## config.mk

```make
export PLATFORM = asap7
export DESIGN_NAME = crc32_stream
export DESIGN_NICKNAME = d
export VERILOG_FILES = /design/src/rtl/crc32_pkg.sv /design/src/rtl/crc32_step.sv /design/src/rtl/crc32_stream.sv
export SDC_FILE = /design/constraint.sdc
export NUM_CORES = 1
export LEC_CHECK = 0
export ABC_AREA = 1
export BUFFER_PORTS_ARGS = -buffer_cell BUFx4_ASAP7_75t_R
export CORE_MARGIN = 1
export CORE_UTILIZATION = 60
export CORNER = TC
export DETAILED_ROUTE_END_ITERATION = 12
export PLACE_DENSITY = 0.9
export RECOVER_POWER = 25
export SLEW_MARGIN = 20
export SYNTH_ARGS = -nofsm -noshare
export SYNTH_HDL_FRONTEND = slang
export SYNTH_SLANG_ARGS = --single-unit
```

## constraint.sdc

```tcl
# times in ps, capacitances in fF
create_clock -name clk -period 500 [get_ports clk]
set_input_delay 0 -clock clk [delete_from_list [all_inputs] [get_ports clk]]
set_output_delay 0 -clock clk [all_outputs]
set_load 2 [all_outputs]
```

## src/rtl/crc32_pkg.sv

```systemverilog
// crc32_pkg: shared types and constants for the streaming CRC-32 engine.
// State encoding, IEEE 802.3 defaults and a bit-reversal helper for
// callers that work with the non-reflected form of the polynomial/result.
package crc32_pkg;

    typedef enum logic [1:0] {
        IDLE,
        SHIFT,
        DONE
    } state_t;

    localparam logic [31:0] CRC32_POLY_REFL = 32'hEDB88320;
    localparam logic [31:0] CRC32_INIT      = 32'hFFFFFFFF;
    localparam logic [31:0] CRC32_XOR_OUT   = 32'hFFFFFFFF;

    function automatic logic [31:0] reflect32(input logic [31:0] v);
        logic [31:0] r;
        for (int i = 0; i < 32; i++) begin
            r[i] = v[31-i];
        end
        return r;
    endfunction

endpackage

```

## src/rtl/crc32_step.sv

```systemverilog
// crc32_step: combinational fold of BITS_PER_CYCLE message bits into a
// reflected CRC-32 register. bits_in[0] is the first message bit.
module crc32_step
    import crc32_pkg::*;
#(
    parameter int          BITS_PER_CYCLE = 8,
    parameter logic [31:0] POLY_REFL      = CRC32_POLY_REFL
) (
    input  logic [31:0]               crc_in,
    input  logic [BITS_PER_CYCLE-1:0] bits_in,
    output logic [31:0]               crc_next
);

    logic [31:0] c;

    // Unrolled reflected LFSR: one shift-and-conditional-XOR per message bit.
    always_comb begin
        c = crc_in;
        for (int i = 0; i < BITS_PER_CYCLE; i++) begin
            if (c[0] ^ bits_in[i]) begin
                c = (c >> 1) ^ POLY_REFL;
            end else begin
                c = c >> 1;
            end
        end
        crc_next = c;
    end

endmodule

```

## src/rtl/crc32_stream.sv

```systemverilog
// crc32_stream: streaming CRC-32 over multi-word frames with ready/valid on
// input and result. Each accepted word is folded BITS_PER_CYCLE bits per
// clock; the final word of a frame produces a held result until consumed.
// Optional build macro CRC32_STREAM_PARTIAL_EN adds in_bytes so the last
// word of a frame may carry fewer than DATA_W/8 valid bytes.
module crc32_stream
    import crc32_pkg::*;
#(
    parameter int          DATA_W         = 32,
    parameter int          BITS_PER_CYCLE = 8,
    parameter logic [31:0] POLY_REFL      = CRC32_POLY_REFL,
    parameter logic [31:0] INIT           = CRC32_INIT,
    parameter logic [31:0] XOR_OUT        = CRC32_XOR_OUT
) (
    input  logic              clk,
    input  logic              rst_n,
    input  logic              in_valid,
    output logic              in_ready,
    input  logic [DATA_W-1:0] in_data,
    input  logic              in_last,
`ifdef CRC32_STREAM_PARTIAL_EN
    input  logic [$clog2(DATA_W/8):0] in_bytes,
`endif
    output logic              out_valid,
    input  logic              out_ready,
    output logic [31:0]       crc_out,
    output logic              busy
);

    localparam int WORD_STEPS = DATA_W / BITS_PER_CYCLE;
    localparam int CNT_W      = $clog2(DATA_W + 1);

    state_t            state_q, state_d;
    logic [31:0]       crc_q, crc_d;
    logic [DATA_W-1:0] sh_q, sh_d;
    logic              last_q, last_d;
    logic [CNT_W-1:0]  cnt_q, cnt_d;
    logic [CNT_W-1:0]  cnt_start;
    logic [31:0]       crc_wide;
    logic [31:0]       fold_crc;
    logic [DATA_W-1:0] fold_sh;

    crc32_step #(
        .BITS_PER_CYCLE (BITS_PER_CYCLE),
        .POLY_REFL      (POLY_REFL)
    ) u_step (
        .crc_in   (crc_q),
        .bits_in  (sh_q[BITS_PER_CYCLE-1:0]),
        .crc_next (crc_wide)
    );

`ifdef CRC32_STREAM_PARTIAL_EN
    localparam int BYTES   = DATA_W / 8;
    localparam int BYTES_W = $clog2(BYTES) + 1;

    logic        narrow_q, narrow_d, narrow_start;
    logic [31:0] crc_bit;

    // Single-bit folder used when a short last word does not fill a whole
    // BITS_PER_CYCLE slice (only possible when BITS_PER_CYCLE exceeds a byte).
    crc32_step #(
        .BITS_PER_CYCLE (1),
        .POLY_REFL      (POLY_REFL)
    ) u_step_bit (
        .crc_in   (crc_q),
        .bits_in  (sh_q[0]),
        .crc_next (crc_bit)
    );

    // Shift length for the accepted word; a zero or full byte count means a full word.
    always_comb begin
        narrow_start = 1'b0;
        cnt_start    = CNT_W'(WORD_STEPS - 1);
        if (in_last && (in_bytes != '0) && (in_bytes < BYTES_W'(BYTES))) begin
            if (BITS_PER_CYCLE > 8) begin
                narrow_start = 1'b1;
                cnt_start    = CNT_W'(int'(in_bytes) * 8 - 1);
            end else begin
                cnt_start    = CNT_W'(int'(in_bytes) * 8 / BITS_PER_CYCLE - 1);
            end
        end
    end

    assign fold_crc = narrow_q ? crc_bit : crc_wide;
    assign fold_sh  = narrow_q ? (sh_q >> 1) : (sh_q >> BITS_PER_CYCLE);
`else
    assign cnt_start = CNT_W'(WORD_STEPS - 1);
    assign fold_crc  = crc_wide;
    assign fold_sh   = sh_q >> BITS_PER_CYCLE;
`endif

    // Next-state and datapath update: accept in IDLE, fold in SHIFT, hold in DONE.
    always_comb begin
        state_d = state_q;
        crc_d   = crc_q;
        sh_d    = sh_q;
        last_d  = last_q;
        cnt_d   = cnt_q;
`ifdef CRC32_STREAM_PARTIAL_EN
        narrow_d = narrow_q;
`endif
        case (state_q)
            IDLE: begin
                if (in_valid) begin
                    sh_d    = in_data;
                    last_d  = in_last;
                    cnt_d   = cnt_start;
                    state_d = SHIFT;
`ifdef CRC32_STREAM_PARTIAL_EN
                    narrow_d = narrow_start;
`endif
                end
            end
            SHIFT: begin
                crc_d = fold_crc;
                sh_d  = fold_sh;
                cnt_d = cnt_q - CNT_W'(1);
                if (cnt_q == '0) begin
                    state_d = last_q ? DONE : IDLE;
                end
            end
            DONE: begin
                if (out_ready) begin
                    crc_d   = INIT;
                    state_d = IDLE;
                end
            end
            default: begin
                state_d = IDLE;
            end
        endcase
    end

    // Control state and CRC register; reset drops any partial frame.
    always_ff @(posedge clk or negedge rst_n) begin
        if (!rst_n) begin
            state_q <= IDLE;
            crc_q   <= INIT;
            cnt_q   <= '0;
            last_q  <= 1'b0;
`ifdef CRC32_STREAM_PARTIAL_EN
            narrow_q <= 1'b0;
`endif
        end else begin
            state_q <= state_d;
            crc_q   <= crc_d;
            cnt_q   <= cnt_d;
            last_q  <= last_d;
`ifdef CRC32_STREAM_PARTIAL_EN
            narrow_q <= narrow_d;
`endif
        end
    end

    // Message shift register; contents are only meaningful in SHIFT.
    always_ff @(posedge clk) begin
        sh_q <= sh_d;
    end

    assign in_ready  = (state_q == IDLE);
    assign out_valid = (state_q == DONE);
    assign crc_out   = (state_q == DONE) ? (crc_q ^ XOR_OUT) : 32'h0;
    assign busy      = (state_q != IDLE) || (crc_q != INIT);

endmodule

```

# Word-level counts from Yosys, hierarchy flattened
# Cells that the tools add are included.
[totals]
ff_bits = 73
elab_cells = 59
[classes]
n_addsub = 1
n_eq_ne = 6
n_mux = 20
n_bitwise = 17
n_reduce_logical = 10
[op_table]
columns = ["cell", "n"]
rows = [
  ["$mux W32", 11],
  ["$pmux W32 S2", 2],
  ["$not A13 Y14", 8],
  ["$ne A32 B32 Y1 const B", 1],
  ["$not A32 Y32", 1],
  ["$pmux W6 S2", 1],
  ["$mux W2", 4],
  ["$xor A1 B1 Y1", 8],
  ["$logic_not A6 Y1", 1],
  ["$mux W6", 1],
  ["$pmux W2 S3", 1],
  ["$reduce_and A2 Y1", 3],
  ["$reduce_bool A2 Y1", 3],
  ["$sub A6 B1 Y6 const B", 1],
  ["$ne A2 B2 Y1 const B", 2],
  ["$reduce_and A3 Y1", 1],
  ["$eq A2 B1 Y1 const B", 1],
  ["$eq A2 B2 Y1 const B", 1],
  ["$logic_not A2 Y1", 1],
  ["$ne A2 B1 Y1 const B", 1],
  ["$logic_or A1 B1 Y1", 1],
]

# Longest topological paths before layout
[logic_depth]
ltp_word = 17
mapped_depth = 10

# Hierarchy
# A second synthesis with hierarchy kept.
[unflattened]
hier_cells = 531
hier_area_um2 = 70.946
[modules_own_cells]
columns = ["mod", "instances", "cells_per_inst", "area_each_um2", "seq_area_each_um2"]
rows = [
  ["crc32_stream", 1, 416, 55.040, 24.873],
  ["crc32_step", 1, 115, 15.907, 0.000],
]

# Worst setup path after synthesis
# Ideal clock, no wire load.
[synth_timing]
path_kind = "flip-flop to flip-flop"
start = "reg crc_q[0]"
end = "reg crc_q[23]"
arrival_ps = 268.0
slack_ps = 208.9
stages_incl_launch_ff = 8
period_less_slack_ps = 291.1
cell_sequence = "DFFASRHQNx1 XOR2x2 XOR2x2 XOR2x2 NAND2x2 INVx2 AND2x4 OAI21x1"
[synth_via]
elab_chain_cells = 15
elab_cells_between_ends = 16
[synth_rtl]
columns = ["element", "line", "source"]
rows = [
  ["start, declared", "crc32_stream.sv:34", "logic [31:0] crc_q, crc_d;"],
  ["start signal, assigned", "crc32_stream.sv:146", "crc_q <= crc_d;"],
  ["$xor A1 B1 Y1 *", "crc32_step.sv:20", "if (c[0] ^ bits_in[i]) begin"],
  ["$mux W32 *", "crc32_step.sv:20", ""],
  ["$not A13 Y14 (no line)", "-", ""],
  ["$mux W32 * (2 in series)", "crc32_step.sv:20", ""],
  ["$not A13 Y14 (no line)", "-", ""],
  ["$mux W32 *", "crc32_step.sv:20", ""],
  ["$not A13 Y14 (no line)", "-", ""],
  ["$mux W32 * (2 in series)", "crc32_step.sv:20", ""],
  ["$not A13 Y14 (no line)", "-", ""],
  ["$mux W32 *", "crc32_step.sv:20", ""],
  ["$not A13 Y14 (no line)", "-", ""],
  ["$mux W32 *", "crc32_step.sv:20", ""],
  ["$pmux W32 S2 *", "crc32_stream.sv:102", "case (state_q)"],
]
# Mark *: on every way between the ends. The rest lies on a longest branch, timed or not.
# A chain may end at the register's enable or synchronous reset.

# Worst setup path after layout
[layout_timing]
start = "reg state_q[1]"
end = "reg crc_q[8]"
[layout_via]
elab_chain_cells = 3
elab_cells_between_ends = 6
[layout_rtl]
columns = ["element", "line", "source"]
rows = [
  ["start, declared", "crc32_stream.sv:33", "state_t state_q, state_d;"],
  ["start signal, assigned", "crc32_stream.sv:145", "state_q <= state_d;"],
  ["$eq A2 B2 Y1 / $eq A2 B1 Y1 (equally long branches)", "crc32_stream.sv:102", ""],
  ["$ne A2 B1 Y1 (no line) / $reduce_bool A2 Y1 (equally long branches)", "-", ""],
  ["$reduce_and A2 Y1 (no line)", "-", ""],
]
# Several ways; a longest one is shown, not always the timed one.

==> key figures <==
Setup path
  – Crit path DAT: 462 ps
  – Worst setup SP type: flip-flop
  – WP data required: 544 ps
  – Setup crit end kind: flip-flop
  – CP Max Fanout: 33
  – Worst setup path class: flip-flop to flip-flop

Final layout
  – Share of layout cells above drive strength 1: 40.9%
  – Most common cell after layout, fill and taps aside: BUFx4
  – Area delta synth->final: 23.7%
  – Nets@finish: 705
  – Most frequent cells in the layout: BUFx4 (80), BUFx2 (78), XOR2x2 (52)
  – Filler cells: 446
  – Post-layout util: 76.5%
  – Antenna cells: 0

Die
  – Die Y: 12.8 um
  – Core area: 113 um2
  – Initial Utilization: 61.8%
  – Full die area: 163 um2
  – # rows: 39
  – Die span in x: 12.8 um
  – IO Count: 72

Synthesis
  – Async SR Flop Fraction: 56.2%
  – Syn avg cell area: 0.141 um2
  – #FFs+latches synth: 73
  – Synth Cell Area: 69.6 um2
  – Main flop type after synthesis: DFFASRHQNx1
  – Post-synthesis sequential area ratio: 35.7%
  – Ys Warns: 1
  – Cells after synthesis: 494
  – Yosys top cell by area: DFFASRHQNx1
  – Synth top area share: 22.3%
  – Synth top area cells: DFFASRHQNx1 (22%), DFFHQNx1 (13%), XOR2x2 (12%)
  – Distinct cell type count after synthesis: 35

Drt
  – Via count: 5,448
  – Remaining DRCs: 0
  – Vias per cell: 7.25
  – Drt first pass iters: 4
  – Initial DRC Count: 126
  – Post-DR wirelength/cell: 2.23 um
  – Routed WL: 1.68 mm
  – DRT antenna net count: 0

GRT
  – Total GRT Usage: 12.8%
  – Gr ovfl total: 0
  – Largest net degree at the start of global routing: 48
  – Vias in the first global route: 5,166
  – First-pass GRT wire length: 2.62 mm

Clocking
  – Worst-path clk slew: 26 ps
  – Root buf cell: BUFx4
  – Num Clock Sinks: 73
  – TritonCTS buffer count: 9
  – Post-CTS Setup Inserts: 0
  – Post-cts sizing count: 0
  – Worst-Skew Late Latency: 65 ps
  – CTS tree: built
  – Max H-tree Level: 3
  – Clock Tree Buf Depth: 2

Min path
  – Hold Path Class: input pin to flip-flop

Placement
  – Post-DP HPWL: 1.09 mm
  – Routability congestion estimate: 0.586
  – IO Port Bufs: 71

Run status
  – Status: finished clean

Timing
  – Setup TNS Final: 0 ps
  – Tcrit/Tclk final: 83.5%
  – Final setup viols: 0
  – Final Hold Fails: 0
  – Clock skew: 4.98 ps
  – Max_slew headroom: 28.8%
  – RSZ-0062 raised after global routing: false
  – Worst slew pin tran: 228 ps
  – Max-slew violations: 0
  – Achievable Freq: 2400 MHz
  – Tmin final: 417 ps

Run
  – Max-cap violations: 0
[routing by layer]
| layer | vias to the layer above | wire length (um) | part of all wire, % | track usage, % |
|---|---|---|---|---|
| M1 | 1989 | - | - | - |
| M2 | 2951 | 497 | 30 | 25.5 |
| M3 | 448 | 913 | 54 | 29.1 |
| M4 | 60 | 205 | 12 | 3.08 |
| M5 | 0 | 62 | 3.7 | 4.34 |
| M6 | 0 | 0 | 0 | 0 |
| M7 | - | 0 | 0 | 0 |
[synth_stat cells, types with 6 or more instances]
library cell / count
OA21x2: 8
OR4x1: 8
OR3x1: 6
BUFx2: 18
AO21x1: 44
AND3x1: 38
INVx1: 21
DFFHQNx1: 32
DFFASRHQNx1: 41
AOI22x1: 18
AO32x1: 9
AOI21x1: 26
OA211x2: 12
NOR2x1: 51
BUFx3: 7
OAI21x1: 21
NAND2x1: 37
XOR2x2: 52
XNOR2x2: 18
[critical path, cell delays in order, from the launching register on]
cell         delay, ps
DFFASRHQNx1         99
INVx3               58
NOR2x1              30
INVx2               13
NAND2x1             23
AND2x4              42
INVx2               69
AO21x1              43
OAI22x1             13
[state kept, by name (all words and copies together) (netlist names)]
register / count
last_q: 1
state_q: 2
cnt_q: 6
sh_q: 32
crc_q: 32
[kinds of logic after synthesis]
logic type      count (synthesis)  share of synthesized area [%]
xor+xnor                       70                           16.1
buf+inv                        58                           5.82
flops                          73                           35.7
compound gates                139                           22.1
simple gates                  153                           20.2
other cells                     1                         0.0628
[per-stage QoR]
step	std cells	area (um2)	hold WS (ps)	worst slack, ps
2_1_floorplan	534	71.4	-26.7	209
3_3_place_gp	657	78.6	31.2	101
3_5_place_dp	657	78.6	31.5	91.4
4_1_cts	748	85.9	0.155	93.6
5_1_grt	751	86.1	1.38	74.6
6_report	751	86.1	2.24	82.6
[cell type report]
type | instances | area [um2] | share of cell area, %
repair buffers | 152 | 13.2 | 15.3
clock buffers | 10 | 1.12 | 1.30
multi-input cells | 362 | 40.6 | 47.2
flip-flops and latches | 73 | 24.9 | 28.9
clock inverters | 6 | 0.714 | 0.830
well taps | 78 | 2.27 | 2.64
inverters | 29 | 1.47 | 1.71
tie cells | 41 | 1.79 | 2.08
[timing repair]
| item | in CTS | in global routing |
|---|---|---|
| hold buffers | 75 | 3 |
| endpoints found under the setup margin | 0 | 0 |
| endpoints found under the hold margin | 77 | 3 |
[worst paths after layout]
kind / from / end / slack [ps] / cells after the start
setup reg to reg: state_q[1]$_DFFE_PN0P_ / crc_q[8]$_DFFE_PN1P_ / 83 / 8
hold reg to reg: sh_q[18]$_DFFE_PP_ / sh_q[18]$_DFFE_PP_ / 52 / 1
max in group asynchronous: rst_n / crc_q[2]$_DFFE_PN1P_ / 384 / 3
min in group asynchronous: rst_n / cnt_q[0]$_DFFE_PN0P_ / 15 / 3
setup / recovery: state_q[1]$_DFFE_PN0P_ / crc_q[8]$_DFFE_PN1P_ / 83 / 8
hold / removal: in_data[1] / sh_q[1]$_DFFE_PP_ / 2 / 4
Power is not shown: default switching activity piles up to over one toggle a cycle in this logic, so the estimate is an artifact.
